File: src/rtl/sat_bin_pkg.sv
// Shared bin-transfer definitions: FSM encodings, default bin geometry, base-address helper.
// Combinational only (no latency); no backpressure.
package sat_bin_pkg;

    typedef enum logic [1:0] {
        ST_IDLE  = 2'd0,
        ST_ISSUE = 2'd1,
        ST_DRAIN = 2'd2,
        ST_DONE  = 2'd3
    } bin_state_t;

    localparam int DEF_NUM_CLAUSES_A_BIN = 8;
    localparam int DEF_NUM_VARS_A_BIN    = 8;
    localparam int DEF_NUM_LVLS_A_BIN    = 8;
    localparam int DEF_WIDTH_VAR         = 12;
    localparam int DEF_WIDTH_LVL         = 16;
    localparam int DEF_WIDTH_BIN_ID      = 10;
    localparam int DEF_WIDTH_STATES      = 30;
    localparam int DEF_ADDR_WIDTH        = 9;
    localparam int CNT_W                 = 6;

    // Bins are 1-based and RAM slot 0 is reserved, hence the +1.
    function automatic logic [31:0] bin_base_addr(input logic [31:0] bin, input logic [31:0] n);
        return (bin - 32'd1) * n + 32'd1;
    endfunction

endpackage

File: src/rtl/load_bin_vs_fetch.sv
// Two-hop var fetch: var id -> var-state RAM address -> one-hot strobe; 4 cycles from in_vld.
// Free-running pipeline, no backpressure; zero ids skip the RAM read and deliver a zero state.
module load_bin_vs_fetch
    import sat_bin_pkg::*;
#(
    parameter int NUM_VARS_A_BIN        = DEF_NUM_VARS_A_BIN,
    parameter int WIDTH_VAR             = DEF_WIDTH_VAR,
    parameter int WIDTH_VAR_STATES      = DEF_WIDTH_STATES,
    parameter int ADDR_WIDTH_VAR_STATES = DEF_ADDR_WIDTH
) (
    input  logic                             clk,
    input  logic                             rst,
    input  logic                             in_vld,
    input  logic [CNT_W-1:0]                 in_idx,
    input  logic [WIDTH_VAR-1:0]             ram_data_v_i,
    output logic [ADDR_WIDTH_VAR_STATES-1:0] ram_addr_vs_o,
    input  logic [WIDTH_VAR_STATES-1:0]      ram_data_vs_i,
    output logic [NUM_VARS_A_BIN-1:0]        wr_var_states_o,
    output logic [WIDTH_VAR_STATES-1:0]      var_state_o,
    output logic                             busy
);

    localparam logic [NUM_VARS_A_BIN-1:0] V_ONE = NUM_VARS_A_BIN'(1);

    logic             vld_a, vld_b, vld_c;
    logic             zero_b, zero_c;
    logic [CNT_W-1:0] idx_a, idx_b, idx_c;
    logic             id_nz;

    assign id_nz = (ram_data_v_i != '0);
    assign busy  = vld_a | vld_b | vld_c | (|wr_var_states_o);

    always_ff @(posedge clk or negedge rst) begin
        if (!rst) begin
            vld_a           <= 1'b0;
            vld_b           <= 1'b0;
            vld_c           <= 1'b0;
            zero_b          <= 1'b0;
            zero_c          <= 1'b0;
            idx_a           <= '0;
            idx_b           <= '0;
            idx_c           <= '0;
            ram_addr_vs_o   <= '0;
            wr_var_states_o <= '0;
            var_state_o     <= '0;
        end else begin
            vld_a <= in_vld;
            idx_a <= in_idx;

            // Var id is on ram_data_v_i while vld_a is high.
            if (vld_a) begin
                ram_addr_vs_o <= id_nz ? ram_data_v_i[ADDR_WIDTH_VAR_STATES-1:0] : '0;
                zero_b        <= ~id_nz;
            end else begin
                ram_addr_vs_o <= '0;
                zero_b        <= 1'b0;
            end
            vld_b <= vld_a;
            idx_b <= idx_a;

            vld_c  <= vld_b;
            zero_c <= zero_b;
            idx_c  <= idx_b;

            if (vld_c) begin
                wr_var_states_o <= V_ONE << idx_c;
                var_state_o     <= zero_c ? '0 : ram_data_vs_i;
            end else begin
                wr_var_states_o <= '0;
                var_state_o     <= '0;
            end
        end
    end

endmodule

File: src/rtl/load_bin.sv
// Bin loader: streams one bin's clauses, var states and level states from BRAM into the SAT engine.
// Strobes 3 cycles (vars 5) after each address; no backpressure. Optional LOAD_BIN_LEARNT_MASK_EN.
module load_bin
    import sat_bin_pkg::*;
#(
    parameter int NUM_CLAUSES_A_BIN     = DEF_NUM_CLAUSES_A_BIN,
    parameter int NUM_VARS_A_BIN        = DEF_NUM_VARS_A_BIN,
    parameter int NUM_LVLS_A_BIN        = DEF_NUM_LVLS_A_BIN,
    parameter int WIDTH_CLAUSES         = NUM_VARS_A_BIN * 2,
    parameter int WIDTH_VAR             = DEF_WIDTH_VAR,
    parameter int WIDTH_LVL             = DEF_WIDTH_LVL,
    parameter int WIDTH_BIN_ID          = DEF_WIDTH_BIN_ID,
    parameter int WIDTH_VAR_STATES      = DEF_WIDTH_STATES,
    parameter int WIDTH_LVL_STATES      = DEF_WIDTH_STATES,
    parameter int ADDR_WIDTH_CLAUSES    = DEF_ADDR_WIDTH,
    parameter int ADDR_WIDTH_VAR        = DEF_ADDR_WIDTH,
    parameter int ADDR_WIDTH_VAR_STATES = DEF_ADDR_WIDTH,
    parameter int ADDR_WIDTH_LVL_STATES = DEF_ADDR_WIDTH
) (
    input  logic                             clk,
    input  logic                             rst,
    input  logic                             start_load,
    input  logic [WIDTH_BIN_ID-1:0]          load_bin_num_i,
    input  logic [WIDTH_LVL-1:0]             base_lvl_i,
`ifdef LOAD_BIN_LEARNT_MASK_EN
    input  logic                             load_learnt_i,
`endif
    output logic                             apply_load_o,
    output logic                             done_load,
    output logic [ADDR_WIDTH_CLAUSES-1:0]    ram_addr_c_o,
    input  logic [WIDTH_CLAUSES-1:0]         ram_data_c_i,
    output logic [ADDR_WIDTH_VAR-1:0]        ram_addr_v_o,
    input  logic [WIDTH_VAR-1:0]             ram_data_v_i,
    output logic [ADDR_WIDTH_VAR_STATES-1:0] ram_addr_vs_o,
    input  logic [WIDTH_VAR_STATES-1:0]      ram_data_vs_i,
    output logic [ADDR_WIDTH_LVL_STATES-1:0] ram_addr_ls_o,
    input  logic [WIDTH_LVL_STATES-1:0]      ram_data_ls_i,
    output logic [NUM_CLAUSES_A_BIN-1:0]     wr_carray_o,
    output logic [WIDTH_CLAUSES-1:0]         clause_o,
    output logic [NUM_VARS_A_BIN-1:0]        wr_var_states_o,
    output logic [WIDTH_VAR_STATES-1:0]      var_state_o,
    output logic [NUM_LVLS_A_BIN-1:0]        wr_lvl_states_o,
    output logic [WIDTH_LVL_STATES-1:0]      lvl_state_o
);

    localparam logic [CNT_W-1:0] NC_CNT  = CNT_W'(NUM_CLAUSES_A_BIN);
    localparam logic [CNT_W-1:0] NV_CNT  = CNT_W'(NUM_VARS_A_BIN);
    localparam logic [CNT_W-1:0] NL_CNT  = CNT_W'(NUM_LVLS_A_BIN);
    localparam logic [NUM_CLAUSES_A_BIN-1:0] C_ONE = NUM_CLAUSES_A_BIN'(1);
    localparam logic [NUM_LVLS_A_BIN-1:0]    L_ONE = NUM_LVLS_A_BIN'(1);

    bin_state_t                       state;
    logic [ADDR_WIDTH_CLAUSES-1:0]    cbase_q;
    logic [ADDR_WIDTH_VAR-1:0]        vbase_q;
    logic [ADDR_WIDTH_LVL_STATES-1:0] lbase_q;
    logic [CNT_W-1:0]                 cnt_c, cnt_v, cnt_l;
    logic                             c_vld0, c_vld1, l_vld0, l_vld1, v_vld0;
    logic [CNT_W-1:0]                 c_idx0, c_idx1, l_idx0, l_idx1, v_idx0;
    logic                             vs_busy, pipe_busy, cnt_done;
    logic                             c_go, v_go, l_go;
    logic [31:0]                      cbase_full, vbase_full;
    logic [WIDTH_LVL-1:0]             lbase_full;
    logic [WIDTH_CLAUSES-1:0]         clause_in;
    logic                             unused_ok;

    assign cbase_full = bin_base_addr(32'(load_bin_num_i), 32'(NUM_CLAUSES_A_BIN));
    assign vbase_full = bin_base_addr(32'(load_bin_num_i), 32'(NUM_VARS_A_BIN));
    assign lbase_full = base_lvl_i + WIDTH_LVL'(1);
    assign unused_ok  = ^{cbase_full, vbase_full, lbase_full};

    assign c_go      = (state == ST_ISSUE) && (cnt_c < NC_CNT);
    assign v_go      = (state == ST_ISSUE) && (cnt_v < NV_CNT);
    assign l_go      = (state == ST_ISSUE) && (cnt_l < NL_CNT);
    assign cnt_done  = (cnt_c == NC_CNT) && (cnt_v == NV_CNT) && (cnt_l == NL_CNT);
    // The output strobe registers count as in flight so DONE follows the last write.
    assign pipe_busy = c_vld0 | c_vld1 | (|wr_carray_o) |
                       l_vld0 | l_vld1 | (|wr_lvl_states_o) |
                       v_vld0 | vs_busy;

`ifdef LOAD_BIN_LEARNT_MASK_EN
    localparam logic [CNT_W-1:0] NC_HALF = CNT_W'(NUM_CLAUSES_A_BIN / 2);
    logic learnt_q;

    always_comb begin
        clause_in = ram_data_c_i;
        if (!learnt_q && (c_idx1 >= NC_HALF))
            clause_in = '0;
    end
`else
    always_comb begin
        clause_in = ram_data_c_i;
    end
`endif

    always_ff @(posedge clk or negedge rst) begin
        if (!rst) begin
            state        <= ST_IDLE;
            cbase_q      <= '0;
            vbase_q      <= '0;
            lbase_q      <= '0;
            cnt_c        <= '0;
            cnt_v        <= '0;
            cnt_l        <= '0;
            apply_load_o <= 1'b0;
            done_load    <= 1'b0;
`ifdef LOAD_BIN_LEARNT_MASK_EN
            learnt_q     <= 1'b0;
`endif
        end else begin
            apply_load_o <= (state != ST_IDLE);
            done_load    <= 1'b0;
            case (state)
                ST_IDLE: begin
                    if (start_load) begin
                        state   <= ST_ISSUE;
                        cbase_q <= cbase_full[ADDR_WIDTH_CLAUSES-1:0];
                        vbase_q <= vbase_full[ADDR_WIDTH_VAR-1:0];
                        lbase_q <= lbase_full[ADDR_WIDTH_LVL_STATES-1:0];
                        cnt_c   <= '0;
                        cnt_v   <= '0;
                        cnt_l   <= '0;
`ifdef LOAD_BIN_LEARNT_MASK_EN
                        learnt_q <= load_learnt_i;
`endif
                    end
                end
                ST_ISSUE: begin
                    if (c_go) cnt_c <= cnt_c + CNT_W'(1);
                    if (v_go) cnt_v <= cnt_v + CNT_W'(1);
                    if (l_go) cnt_l <= cnt_l + CNT_W'(1);
                    if (cnt_done) state <= ST_DRAIN;
                end
                ST_DRAIN: begin
                    if (!pipe_busy) begin
                        state     <= ST_DONE;
                        done_load <= 1'b1;
                    end
                end
                default: state <= ST_IDLE;
            endcase
        end
    end

    // Clause and level streams: address -> RAM data -> registered strobe.
    always_ff @(posedge clk or negedge rst) begin
        if (!rst) begin
            ram_addr_c_o    <= '0;
            ram_addr_ls_o   <= '0;
            ram_addr_v_o    <= '0;
            c_vld0          <= 1'b0;
            c_vld1          <= 1'b0;
            l_vld0          <= 1'b0;
            l_vld1          <= 1'b0;
            v_vld0          <= 1'b0;
            c_idx0          <= '0;
            c_idx1          <= '0;
            l_idx0          <= '0;
            l_idx1          <= '0;
            v_idx0          <= '0;
            wr_carray_o     <= '0;
            clause_o        <= '0;
            wr_lvl_states_o <= '0;
            lvl_state_o     <= '0;
        end else begin
            ram_addr_c_o  <= c_go ? cbase_q + ADDR_WIDTH_CLAUSES'(cnt_c) : '0;
            ram_addr_ls_o <= l_go ? lbase_q + ADDR_WIDTH_LVL_STATES'(cnt_l) : '0;
            ram_addr_v_o  <= v_go ? vbase_q + ADDR_WIDTH_VAR'(cnt_v) : '0;
            c_vld0 <= c_go;
            l_vld0 <= l_go;
            v_vld0 <= v_go;
            c_idx0 <= c_go ? cnt_c : '0;
            l_idx0 <= l_go ? cnt_l : '0;
            v_idx0 <= v_go ? cnt_v : '0;

            c_vld1 <= c_vld0;
            c_idx1 <= c_idx0;
            l_vld1 <= l_vld0;
            l_idx1 <= l_idx0;

            if (c_vld1) begin
                wr_carray_o <= C_ONE << c_idx1;
                clause_o    <= clause_in;
            end else begin
                wr_carray_o <= '0;
                clause_o    <= '0;
            end

            if (l_vld1) begin
                wr_lvl_states_o <= L_ONE << l_idx1;
                lvl_state_o     <= ram_data_ls_i;
            end else begin
                wr_lvl_states_o <= '0;
                lvl_state_o     <= '0;
            end
        end
    end

    load_bin_vs_fetch #(
        .NUM_VARS_A_BIN        (NUM_VARS_A_BIN),
        .WIDTH_VAR             (WIDTH_VAR),
        .WIDTH_VAR_STATES      (WIDTH_VAR_STATES),
        .ADDR_WIDTH_VAR_STATES (ADDR_WIDTH_VAR_STATES)
    ) u_vs_fetch (
        .clk             (clk),
        .rst             (rst),
        .in_vld          (v_vld0),
        .in_idx          (v_idx0),
        .ram_data_v_i    (ram_data_v_i),
        .ram_addr_vs_o   (ram_addr_vs_o),
        .ram_data_vs_i   (ram_data_vs_i),
        .wr_var_states_o (wr_var_states_o),
        .var_state_o     (var_state_o),
        .busy            (vs_busy)
    );

endmodule
File: config.mk
export PLATFORM = asap7
export DESIGN_NAME = load_bin
export DESIGN_NICKNAME = d
export VERILOG_FILES = /design/src/rtl/sat_bin_pkg.sv /design/src/rtl/load_bin_vs_fetch.sv /design/src/rtl/load_bin.sv
export SDC_FILE = /design/constraint.sdc
export NUM_CORES = 1
export LEC_CHECK = 0
export ABC_CLOCK_PERIOD_IN_PS = 360
export BUFFER_PORTS_ARGS = -buffer_cell BUFx2_ASAP7_75t_R
export CAP_MARGIN = 20
export CORE_MARGIN = 0.5
export CORE_UTILIZATION = 54
export CORNER = TC
export DETAILED_ROUTE_END_ITERATION = 8
export PLACE_DENSITY = 0.82
export RECOVER_POWER = 25
export SETUP_SLACK_MARGIN = 2.0
export SYNTH_ARGS = -nofsm -noshare
export SYNTH_HDL_FRONTEND = slang
export SYNTH_SLANG_ARGS = --single-unit
File: constraint.sdc
# times in ps, capacitances in fF
create_clock -name clk -period 360 [get_ports clk]
set_input_delay 18 -clock clk [delete_from_list [all_inputs] [get_ports clk]]
set_output_delay 18 -clock clk [all_outputs]
set_load 0.5 [all_outputs]
File: asap7_excerpts/config.mk
# Excerpt of asap7/config.mk
# The design's config.mk overrides what is set with ?=.
export DONT_USE_CELLS          = *x1p*_ASAP7* *xp*_ASAP7*
export DONT_USE_CELLS          += SDF* ICG*
export PLACE_DENSITY ?= 0.60
export MIN_ROUTING_LAYER       ?= M2
export MIN_CLK_ROUTING_LAYER   ?= M4
export MAX_ROUTING_LAYER       ?= M7
File: asap7_excerpts/tech.lef
# Excerpt of asap7/lef/asap7_tech_1x_201209.lef
LAYER M1
  TYPE ROUTING ;
  DIRECTION VERTICAL ;
  PITCH 0.036 ;
  WIDTH 0.018 ;
END M1
LAYER M2
  TYPE ROUTING ;
  DIRECTION HORIZONTAL ;
  WIDTH 0.018 ;
  PITCH 0.045 0.036 ;
END M2
LAYER M3
  TYPE ROUTING ;
  DIRECTION VERTICAL ;
  PITCH 0.036 ;
  WIDTH 0.018 ;
END M3
LAYER M4
  TYPE ROUTING ;
  DIRECTION HORIZONTAL ;
  PITCH 0.048 ;
  WIDTH 0.024 ;
END M4
LAYER M5
  TYPE ROUTING ;
  DIRECTION VERTICAL ;
  PITCH 0.048 ;
  WIDTH 0.024 ;
END M5
LAYER M6
  TYPE ROUTING ;
  DIRECTION HORIZONTAL ;
  PITCH 0.064 ;
  WIDTH 0.032 ;
END M6
LAYER M7
  TYPE ROUTING ;
  DIRECTION VERTICAL ;
  PITCH 0.064 ;
  WIDTH 0.032 ;
  TYPE ROUTING ;
  DIRECTION VERTICAL ;
END M7
# Excerpt of asap7/lef/asap7sc7p5t_28_R_1x_220121a.lef
SITE asap7sc7p5t
  CLASS CORE ;
  SIZE 0.054 BY 0.270 ;
END asap7sc7p5t
File: asap7_excerpts/setRC.tcl
# Excerpt of asap7/setRC.tcl
# kohm/um and fF/um, for estimates until the routed wires are extracted.
set_layer_rc -layer M2 -resistance 4.62311E-02 -capacitance 1.84542E-01
set_layer_rc -layer M3 -resistance 3.63251E-02 -capacitance 1.53955E-01
set_layer_rc -layer M4 -resistance 2.03083E-02 -capacitance 1.89434E-01
set_layer_rc -layer M5 -resistance 1.93005E-02 -capacitance 1.71593E-01
set_layer_rc -layer M6 -resistance 1.18619E-02 -capacitance 1.76146E-01
set_layer_rc -layer M7 -resistance 1.25311E-02 -capacitance 1.47030E-01
set_wire_rc -signal -resistance 3.23151E-02 -capacitance 1.73323E-01
set_wire_rc -clock -resistance 5.13971E-02 -capacitance 1.44549E-01
File: asap7_excerpts/cells.lib
/* An excerpt, not the whole library; the values are those that the flow read. Cells: for some kinds
   of gate, the type with the most instances after synthesis (run 1). Some cells of the worst setup
   path after layout (run 1) are included. Delay tables are given for some arcs of that path, cut to
   the rows and columns near its slews and loads. Where several tables fit an arc's edges, the
   slowest sets its delay; tables that set no delay on this path are left out. All files have the
   units and conditions of the first. Everything else is left out. */
/* asap7/lib/NLDM/asap7sc7p5t_INVBUF_RVT_TT_nldm_220122.lib.gz */
library (asap7sc7p5t_INVBUF_RVT_TT_nldm_211120) {
  delay_model : table_lookup;
  capacitive_load_unit (1,ff);
  leakage_power_unit : "1pW";
  time_unit : "1ps";
  voltage_unit : "1V";
  nom_temperature : 25;
  nom_voltage : 0.7;
  operating_conditions (PVT_0P7V_25C) {
    process : 1;
    temperature : 25;
    voltage : 0.7;
  }
  lu_table_template (delay_template_7x7_x1) {
    variable_1 : input_net_transition;
    variable_2 : total_output_net_capacitance;
  }
  cell (INVx1_ASAP7_75t_R) {
    area : 0.04374;
    leakage_power () {
      value : 51.1588;
    }
    pin (Y) {
      direction : output;
      function : "!A";
      max_capacitance : 46.08;
      timing () {
        related_pin : "A";
        timing_sense : negative_unate;
        timing_type : combinational;
        cell_rise (delay_template_7x7_x1) {
          index_1 ("10, 20, 40, 80");
          index_2 ("2.88, 5.76, 11.52");
          values ( \
            "17.3129, 28.738, 51.4415", \
            "21.1646, 32.4575, 55.0418", \
            "28.2361, 39.9619, 62.513", \
            "38.7407, 54.3196, 77.9532" \
          );
        }
      }
    }
    pin (A) {
      direction : input;
      capacitance : 0.619928;
    }
  }
}
/* asap7/lib/NLDM/asap7sc7p5t_OA_RVT_TT_nldm_211120.lib.gz */
library (asap7sc7p5t_OA_RVT_TT_nldm_211120) {
  lu_table_template (delay_template_7x7_x1) {
    variable_1 : input_net_transition;
    variable_2 : total_output_net_capacitance;
  }
  cell (OA221x2_ASAP7_75t_R) {
    area : 0.23328;
    pin (Y) {
      direction : output;
      function : "(A1 * B1 * C) + (A1 * B2 * C) + (A2 * B1 * C) + (A2 * B2 * C)";
      max_capacitance : 92.16;
      timing () {
        related_pin : "B2";
        timing_sense : positive_unate;
        timing_type : combinational;
        when : "(A1 * !A2 * !B1 * C)";
        cell_fall (delay_template_7x7_x1) {
          index_1 ("5, 10, 20");
          index_2 ("1.44, 2.88");
          values ( \
            "32.0267, 35.9679", \
            "33.2844, 37.223", \
            "36.1546, 40.0827" \
          );
        }
      }
    }
    pin (A1) {
      direction : input;
      capacitance : 0.866054;
    }
    pin (A2) {
      direction : input;
      capacitance : 0.928107;
    }
    pin (B1) {
      direction : input;
      capacitance : 0.847594;
    }
    pin (B2) {
      direction : input;
      capacitance : 0.912555;
    }
    pin (C) {
      direction : input;
      capacitance : 0.898124;
    }
  }
}
/* asap7/lib/NLDM/asap7sc7p5t_SEQ_RVT_TT_nldm_220123.lib */
library (asap7sc7p5t_SEQ_RVT_TT_nldm_220123) {
  lu_table_template (delay_template_7x7) {
    variable_1 : input_net_transition;
    variable_2 : total_output_net_capacitance;
  }
  cell (DFFASRHQNx1_ASAP7_75t_R) {
    area : 0.37908;
    leakage_power () {
      value : 288.555;
    }
    pin (QN) {
      direction : output;
      function : "IQN";
      max_capacitance : 46.08;
      timing () {
        related_pin : "CLK";
        timing_sense : non_unate;
        timing_type : rising_edge;
        cell_fall (delay_template_7x7) {
          index_1 ("10, 20");
          index_2 ("0.72, 1.44, 2.88, 5.76");
          values ( \
            "54.0278, 59.8579, 68.9454, 82.3745", \
            "57.3852, 63.2169, 72.3062, 85.7377" \
          );
        }
      }
    }
    pin (CLK) {
      direction : input;
      capacitance : 0.462899;
    }
    pin (D) {
      direction : input;
      capacitance : 0.561679;
    }
    pin (RESETN) {
      direction : input;
      capacitance : 0.73979;
    }
    pin (SETN) {
      direction : input;
      capacitance : 1.07945;
    }
    ff (IQN,IQNN) {
      clear : "!SETN";
      clocked_on : "CLK";
      next_state : "!D";
      preset : "!RESETN";
    }
  }
}
/* asap7/lib/NLDM/asap7sc7p5t_SIMPLE_RVT_TT_nldm_211120.lib.gz */
library (asap7sc7p5t_SIMPLE_RVT_TT_nldm_211120) {
  lu_table_template (delay_template_7x7_x1) {
    variable_1 : input_net_transition;
    variable_2 : total_output_net_capacitance;
  }
  cell (AND2x2_ASAP7_75t_R) {
    area : 0.08748;
    leakage_power () {
      value : 149.786;
    }
    pin (Y) {
      direction : output;
      function : "(A * B)";
      max_capacitance : 92.16;
      timing () {
        related_pin : "B";
        timing_sense : positive_unate;
        timing_type : combinational;
        cell_rise (delay_template_7x7_x1) {
          index_1 ("5, 10, 20");
          index_2 ("1.44, 2.88");
          values ( \
            "19.3874, 22.9997", \
            "21.042, 24.6474", \
            "24.0901, 27.6689" \
          );
        }
      }
    }
    pin (A) {
      direction : input;
      capacitance : 0.483326;
    }
    pin (B) {
      direction : input;
      capacitance : 0.526322;
    }
  }
  cell (MAJx2_ASAP7_75t_R) {
    area : 0.13122;
    pin (Y) {
      direction : output;
      function : "(A * B) + (A * C) + (B * C)";
      max_capacitance : 92.16;
      timing () {
        related_pin : "C";
        timing_sense : positive_unate;
        timing_type : combinational;
        when : "(!A * B)";
        cell_fall (delay_template_7x7_x1) {
          index_1 ("20, 40, 80");
          index_2 ("1.44, 2.88");
          values ( \
            "31.6061, 35.1627", \
            "36.8218, 40.3671", \
            "44.6411, 48.3506" \
          );
        }
      }
    }
    pin (A) {
      direction : input;
      capacitance : 0.597618;
    }
    pin (B) {
      direction : input;
      capacitance : 1.12771;
    }
    pin (C) {
      direction : input;
      capacitance : 0.95901;
    }
  }
  cell (OR4x1_ASAP7_75t_R) {
    area : 0.10206;
    pin (Y) {
      direction : output;
      function : "(A) + (B) + (C) + (D)";
      max_capacitance : 46.08;
      timing () {
        related_pin : "C";
        timing_sense : positive_unate;
        timing_type : combinational;
        cell_fall (delay_template_7x7_x1) {
          index_1 ("10, 20, 40");
          index_2 ("0.72, 1.44, 2.88");
          values ( \
            "37.0221, 41.0928, 47.6996", \
            "39.0437, 43.1296, 49.7185", \
            "42.902, 46.9748, 53.553" \
          );
        }
      }
    }
    pin (A) {
      direction : input;
      capacitance : 0.596175;
    }
    pin (B) {
      direction : input;
      capacitance : 0.551855;
    }
    pin (C) {
      direction : input;
      capacitance : 0.547777;
    }
    pin (D) {
      direction : input;
      capacitance : 0.567232;
    }
  }
  cell (XOR2x2_ASAP7_75t_R) {
    area : 0.16038;
    pin (Y) {
      direction : output;
      function : "(A * !B) + (!A * B)";
      max_capacitance : 92.16;
      timing () {
        related_pin : "B";
        timing_sense : negative_unate;
        timing_type : combinational;
        when : "A";
        cell_rise (delay_template_7x7_x1) {
          index_1 ("20, 40");
          index_2 ("1.44, 2.88, 5.76");
          values ( \
            "37.7394, 41.5295, 48.0387", \
            "43.6157, 47.4716, 53.9766" \
          );
        }
      }
    }
    pin (A) {
      direction : input;
      capacitance : 0.920837;
    }
    pin (B) {
      direction : input;
      capacitance : 0.972031;
    }
  }
}
# == Word-level counts from Yosys, hierarchy flattened ==
# Index checks and enable logic that the tools add are counted.
# totals
regBits,234
in_bits,117
# classes
bitwise,11
n_eq_ne,11
reduce_logical,17
shift,3
n_addsub,9
n_mux,29
magnitude_cmp,3
# op_table
operator,n
30-bit 2-to-1 mux,3
9-bit 2-to-1 mux,5
6-bit 2-to-1 mux,7
6-bit case mux with 2 select lines,3
9-bit by 6-bit adder with 9-bit output,3
8-bit 2-to-1 mux,3
8-bit OR reduction,3
1-bit by 6-bit << shifter with 8-bit output (first input constant),3
6-bit by 1-bit adder with 6-bit output (second input constant),3
6-bit by 4-bit equality test with 1-bit output (second input constant),3
6-bit by 4-bit < comparator with 1-bit output (second input constant),3
16-bit 2-to-1 mux,1
2-bit != test (second input constant),6
3-bit AND reduction,4
12-bit nonzero test,1
1-bit OR,10
9-bit by 1-bit adder with 9-bit output (second input constant),1
9-bit by 2-bit adder with 9-bit output (second input constant),1
2-bit 2-to-1 mux,3
2-bit case mux with 3 select lines,1
6-bit by 1-bit subtractor with 6-bit output (second input constant),1
1-bit logical AND,5
2-bit nonzero test,2
1-bit 2-to-1 mux,3
other kinds (5),5

# == Longest topological paths before layout ==
# Gate-level depths: netlist (run 1).
# logic_depth
ltp_word,9
depth_mapped,9
mapped_depth_nobuf,8

# == Modules after synthesis ==
# From an unflattened synthesis (run 1), not the netlist that was laid out.
# hier_totals
hier_cells,784
area_unflattened_um2,127.983
# modules_own_cells
module,seq_area_each_um2,n_inst,cells_per_inst,area_each_um2
load_bin,55.725,1,583,92.568
load_bin_vs_fetch,26.536,1,201,35.415

# == Worst setup path after synthesis (run 1) ==
# Ideal clock, no wire load.
# synth_path
path_type,register to register
startpoint,reg cnt_l[0]
endpoint,reg ram_addr_ls_o[8]
path_stages_with_launch,9
n_path_buf,1
t_arrival_ps,290.9
period_less_slack_ps,309.6
setup_time_ps,18.7
setup_slack_ps,50.4
path_cell_list,DFFASRHQNx1 -> BUFx2 -> NOR2x1 -> FAx1 -> MAJx2 -> OA221x2 -> OR4x1 -> XOR2x2 -> AND2x2
# synth_between
elab_chain_cells,3
word_cells_on_any_way,4
classes_between,add/sub: 1; order compare: 1; mux: 1; reduce/logical: 1
# synth_rtl
item,line_no,rtl
from (decl),load_bin.sv:56,"logic [CNT_W-1:0] cnt_c, cnt_v, cnt_l;"
from (signal assigned),load_bin.sv:130,if (l_go) cnt_l <= cnt_l + CNT_W'(1);
branches (longest 2 deep; another with 9-bit by 6-bit adder with 9-bit output),n/a,
9-bit 2-to-1 mux (*),load_bin.sv:166,ram_addr_ls_o <= l_go ? lbase_q + ADDR_WIDTH_LVL_STATES'(cnt_l) : '0;
to (signal assigned),load_bin.sv:166,
to (decl),load_bin.sv:36,"output logic [ADDR_WIDTH_LVL_STATES-1:0] ram_addr_ls_o,"
# Mark *: on every way between the ends.
# A chain may end at the register's enable or synchronous reset.

# == Worst setup path in the final report (run 1) ==
# layout_path
startpoint,reg cnt_l[1]
endpoint,reg ram_addr_ls_o[8]
# Same word-level chain as after synthesis.

# == Use of the excerpt's cells after synthesis (run 1) ==
# synth_cells_by_type
lib_cell,n,area_um2
DFFASRHQNx1,208,78.849
INVx1,195,8.529
AND2x2,89,7.786
OR4x1,13,1.327
XOR2x2,12,1.925
MAJx2,7,0.919
OA221x2,1,0.233
other types (29),250,25.005
all cells,775,124.572

# == Cell delays on the worst setup path of the routed design (run 1) ==
# Loads are pin plus wire capacitance. Wire resistance can move a delay away from a plain table lookup.
# layout_path_start
path_type,register to register
launch_clock_arrival_ps,98.4
# layout_arcs
lib_cell,arc,edge_in_out,wire_delay_in_ps,input_transition_ps,load_fF,arc_delay_ps,t_out_ps
DFFASRHQNx1,CLK to QN,rise to fall,0.0,15.9,2.00,65.4,163.8
INVx1,A to Y,fall to rise,0.1,32.4,3.39,27.5,191.4
FAx1,B to CON,rise to fall,0.2,36.8,1.82,32.2,223.8
MAJx2,C to Y,fall to fall,0.2,38.4,2.31,38.5,262.4
OA221x2,B2 to Y,fall to fall,0.2,16.0,2.38,37.5,300.2
OR4x1,C to Y,fall to fall,0.1,17.9,1.67,43.7,344.0
XOR2x2,B to Y,fall to rise,0.1,21.4,0.59,35.9,380.0
AND2x2,B to Y,rise to rise,0.0,9.2,0.63,18.7,398.8
# layout_capture
t_arrival_ps,398.8
t_required_ps,440.2
setup_slack_ps,41.4

==> qor.yml, run 1 <==
grt_pass1_wl_um: 5140
ys.flop_type: "DFFASRHQNx1"
ioPinCount: 255
synth_area_leaders: "DFFASRHQNx1 (63%), INVx1 (6.8%), AND2x2 (6.3%)"
synth_commonest_cells: "DFFASRHQNx1 (208), INVx1 (195), AND2x2 (89)"
grt_max_degree: 84
drc: 0
ys_warn_count: 1
gp_congestion: 0.564
fin_cells: 1770
path_class: "flop to flop"
cts_tree: "done"
synth_cells: 775
portBuffers: 243
first_global_vias: 9709
yosysTopAreaCell: "DFFASRHQNx1"
placed_cells_incl_taps: 1319
hold-worst-slack_ps: -0.157
numCtsBuffers: 24
dp_hpwl_um: 1640
async_reset_ff_frac: 1.00
start_util: 0.545
max_freq_mhz: 3140
tns_ps: 0
clock_skew_ps: 9.69
drt-pass1-iter-count: 4
vias: 11500
ys_types: 36
grt_usage: 0.155
cap_violations: 0
cts_resized: 0
tightestPinTransition_ps: 395
max_slew_margin: -0.233
cts_max_level: 1
clk_pin_slew_worst_paths_ps: 19
fin_nets: 1762
placed_area_um2: 154
die_width_um: 16.2
power.leakage_uw: 0.139
crit_path_end_kind: "flop"
initialDrtViolationCount: 220
rsz0062_at_grt: "false"
cp-start-kind: "flop"
ys_seq_elements: 208
fillers: 773
clkLatencyLatePin_ps: 99
cp_data_required_time_ps: 440
grt_overflow: 0
syn_area_um2: 125
crit_fanout: 3
ys_seq_area_frac: 0.633
syn_avg_cell_area_um2: 0.161
syn_to_final_growth_pct: 52.2
drive_gt1_frac: 0.519
min_period_over_period: 0.885
ir_worst_vdd_mv: 5.63
yosys.area.top_type_share: 0.633
period_needed_ps: 319
yosysMostFrequentCell: "DFFASRHQNx1"
hp-class: "primary input to flop"
core_um2: 229
detail_route.wl_per_cell_um: 2.32
violations: "negative hold slack, max-slew violations"
postCtsSetupBuffers: 0
clock_sinks: 208
cts_root_buffer: "BUFx4"
final_max_slew_viol_count: 109
cp_data_arrival_time_ps: 399
power_uw: 2050
vias_per_cell: 6.47
dieArea_um2: 262
routed_wl_um: 4120
fin_area_um2: 190
clockBufferDepth: 3
power.density_mw_per_mm2: 10800
die_y_um: 16.2
ant_nets: 0
hold_viol: 1
status: "finished with violations"
setup_viol: 0
num_rows: 56
diodes: 0
-- worst max-delay path: stages (launching register included) --
cell	delay (ps)
DFFASRHQNx1	65
INVx1	28
FAx1	32
MAJx2	38
OA221x2	38
OR4x1	44
XOR2x2	36
AND2x2	19
-- logic make-up after synthesis --
kind of cell             count (synthesis)  share of synthesized area
other                                    1                   0.000351
AND/OR/NAND/NOR                        249                      0.181
buffers and inverters                  227                     0.0884
flip-flops                             208                      0.633
adder cells (fa/ha/maj)                 12                     0.0156
AO/OA/AOI/OAI                           50                     0.0456
XOR/XNOR                                28                     0.0362
-- path summary, 6_finish.rpt --
check	from	to	slack (ps)	depth (start not counted)
setup / recovery	cnt_l[1]$_DFFE_PN0P_	ram_addr_ls_o[8]$_DFF_PN0_	41	7
hold / removal	ram_data_vs_i[29]	u_vs_fetch.var_state_o[29]$_DFF_PN0_	-0.2	6
setup reg to reg	cnt_l[1]$_DFFE_PN0P_	ram_addr_ls_o[8]$_DFF_PN0_	41	7
hold reg to reg	v_idx0[0]$_DFF_PN0_	u_vs_fetch.idx_a[0]$_DFF_PN0_	41	1
max in group asynchronous	rst	lvl_state_o[13]$_DFF_PN0_	166	7
min in group asynchronous	rst	lbase_q[8]$_DFFE_PN0P_	44	6
-- repair_timing --
action,in CTS,in global routing
hold buffers,273,134
endpoints found under the hold margin,156,103
endpoints found under the setup margin,0,0
-- through the flow --
stage | utilization | worst slack [ps]
final | 0.829 | 41.4
after detailed placement | 0.672 | 47.0
after CTS | 0.788 | 42.2
after global placement | 0.672 | 50.6
after floorplan | - | 50.4
after global routing | 0.829 | 36.2
-- final cells by class --
class | count | area (µm²) | area share
sequential | 208 | 78.8 | 0.416
timing repair buffer | 664 | 48.6 | 0.256
multi-input combinational | 339 | 34.7 | 0.183
tie | 208 | 9.10 | 0.0480
inverter | 195 | 8.53 | 0.0450
clock buffer | 43 | 6.52 | 0.0344
tap | 112 | 3.27 | 0.0172
clock inverter | 1 | 0.0875 | 0.000461
-- per-layer routing --
| layer | track usage | routed length (µm) |
|---|---|---|
| M7 | 0 | 0 |
| M6 | 0 | 4 |
| M5 | 0.0431 | 233 |
| M4 | 0.0483 | 720 |
| M3 | 0.348 | 2150 |
| M2 | 0.318 | 1010 |
-- report_power, final --
group | internal (µW) | switching (µW)
sequential | 663 | 101
combinational | 383 | 312
clock | 338 | 254
total | 1380 | 667
-- registers in the layout, indices dropped and copies added, names as in the netlist, 7 cells and up --
register                    count
u_vs_fetch.var_state_o         30
ram_addr_c_o                    9
u_vs_fetch.ram_addr_vs_o        9
ram_addr_v_o                    9
wr_lvl_states_o                 8
vbase_q                         7
lbase_q                         9
u_vs_fetch.wr_var_states_o      8
lvl_state_o                    30
wr_carray_o                     8
ram_addr_ls_o                   9
clause_o                       16
-- cell usage in the layout (no fill, tap or decap), types with 9 or more instances in the layout --
master       Yosys  layout
XNOR2x2         15      15
OA21x2          13      13
NAND2x1         18      18
DFFASRHQNx1    208     208
OR4x1           13      13
BUFx3            2      12
AOI21x1         12      12
TIEHIx1          1     208
BUFx2           28     659
XOR2x2          12      12
BUFx8            0      31
AND4x1          15      15
AND2x2          89      89
OR3x1            9       9
AND3x1          66      66
NOR2x1          20      20
INVx1          195     195
Note: power is estimated with default switching activity, not from simulation.
==> inputs of run 2 (changes only) <==
--- a/config.mk
+++ b/config.mk
@@ -9,11 +9,10 @@
 export BUFFER_PORTS_ARGS = -buffer_cell BUFx2_ASAP7_75t_R
 export CAP_MARGIN = 20
 export CORE_MARGIN = 0.5
-export CORE_UTILIZATION = 54
+export CORE_UTILIZATION = 45
 export CORNER = TC
 export DETAILED_ROUTE_END_ITERATION = 8
-export PLACE_DENSITY = 0.82
-export RECOVER_POWER = 25
+export PLACE_DENSITY = 0.71
 export SETUP_SLACK_MARGIN = 2.0
 export SYNTH_ARGS = -nofsm -noshare
 export SYNTH_HDL_FRONTEND = slang
==> qor.yml, run 2 (synthesis gave the netlist of run 1 again) <==
holdPathEnd: "u_vs_fetch.var_state_o[13]$_DFF_PN0_"
power.density_mw_per_mm2: 10100
crit_path_end_kind: "flop"
fin_area_um2: 189
mostFrequentLayoutCell: "BUFx2"
ant_nets: 0
cts_max_level: 1
die_width_um: 17.6
drc: 0
syn_to_final_growth_pct: 52.0
most-common-layout-cells: "BUFx2 (669), DFFASRHQNx1 (208), TIEHIx1 (208)"
max_slew_margin: 0.228
grt_pass1_wl_um: 4200
grt_usage: 0.103
start_util: 0.456
rr_worst_depth: 6
rsz0062_at_grt: "false"
cp_data_required_time_ps: 435
power.leakage_uw: 0.138
final_max_slew_viol_count: 0
min_from: "ram_data_vs_i[13]"
cp-start-kind: "flop"
max_freq_mhz: 3120
drt-pass1-iter-count: 4
cts_root_buffer: "BUFx4"
ff2ff_setup_slack_ps: 39
ioPinCount: 255
cts_tree: "done"
power_uw: 1910
crit_fanout: 9
vias_per_cell: 5.79
hold_viol: 0
die_y_um: 17.6
dieArea_um2: 311
dr_wl_m3_um: 1760
period_needed_ps: 321
clock_skew_ps: 6.79
clock_sinks: 208
fillers: 1236
status: "completed"
cap_violations: 0
clk_pin_slew_worst_paths_ps: 18
setup_viol: 0
cp_data_arrival_time_ps: 396
min_period_over_period: 0.892
vias: 10300
ir_worst_vdd_mv: 6.49
placed_area_um2: 154
numCtsBuffers: 23
initialDrtViolationCount: 165
tns_ps: 0
clkLatencyLatePin_ps: 95
worstReg2RegEnd: "ram_addr_c_o[5]$_DFF_PN0_"
r2r_start: "vbase_q[0]$_DFFE_PN0P_"
num_rows: 61
routed_wl_um: 3240
gp_congestion: 0.555
cp-startpoint: "vbase_q[0]$_DFFE_PN0P_"
drive_gt1_frac: 0.520
diodes: 0
fin_nets: 1775
first_global_vias: 8944
wl_m2_um: 930
dp_hpwl_um: 1630
reg_top3: "lvl_state_o x30, u_vs_fetch.var_state_o x30, clause_o x16"
m4WireLength_um: 421
path_class: "flop to flop"
postCtsSetupBuffers: 0
grt_max_degree: 62
core_um2: 273
clockBufferDepth: 3
detail_route.wl_per_cell_um: 1.82
portBuffers: 243
grt_overflow: 0
hp-class: "primary input to flop"
cts_resized: 0
ctsHoldBuffers: 277
min_path_cells: 6
tightestPinTransition_ps: 247
==> run 2: worst max path at each step <==
| stage | cells past startpoint | slack [ps] | end |
|---|---|---|---|
| after detailed placement | 6 | 39 | ram_addr_c_o[5]$_DFF_PN0_ |
| final | 6 | 39 | ram_addr_c_o[5]$_DFF_PN0_ |
| after CTS | 6 | 40 | ram_addr_c_o[5]$_DFF_PN0_ |
| after global routing | 6 | 31 | ram_addr_c_o[5]$_DFF_PN0_ |
| after floorplan | 8 | 50 | ram_addr_ls_o[8]$_DFF_PN0_ |
| after global placement | 6 | 40 | ram_addr_c_o[5]$_DFF_PN0_ |
==> run 2: per-layer routing <==
metal	vias up	share of wire	global-route usage
M6	0	0	0
M2	5474	0.29	0.225
M3	810	0.54	0.230
M7	-	0	0
M4	173	0.13	0.0261
M5	0	0.040	0.0240
M1	3871	-	-
==> run 2: stage by stage <==
stage	std cells	hold WS [ps]	util	worst slack [ps]
global placement	1329	36.6	0.564	39.9
global route	1783	-0.191	0.694	31.4
detailed placement	1329	36.8	0.564	38.8
CTS	1639	-43.8	0.655	40.2
finish	1783	5.52	0.694	39.0
floorplan	982	-3.16	-	50.4
==> run 2: area by class of cell <==
type	instances	area, µm²	share of cell area
Tie cell	208	9.10	0.0480
Inverter	195	8.53	0.0450
Tap cell	122	3.56	0.0188
Clock buffer	32	4.77	0.0252
Sequential cell	208	78.8	0.416
Timing Repair Buffer	678	49.8	0.263
Clock inverter	1	0.0729	0.000385
Multi-Input combinational cell	339	34.7	0.183
==> run 2: critical path, cell delays in order (launching register included) <==
cell and delay [ps]:
DFFASRHQNx1 93, OR4x2 64, FAx1 24, INVx1 19
FAx1 26, XNOR2x2 33, AND5x1 41
==> run 2: where the power goes <==
group,internal [µW],switching (µW)
combinational,388,294
clock,247,226
sequential,663,91.1
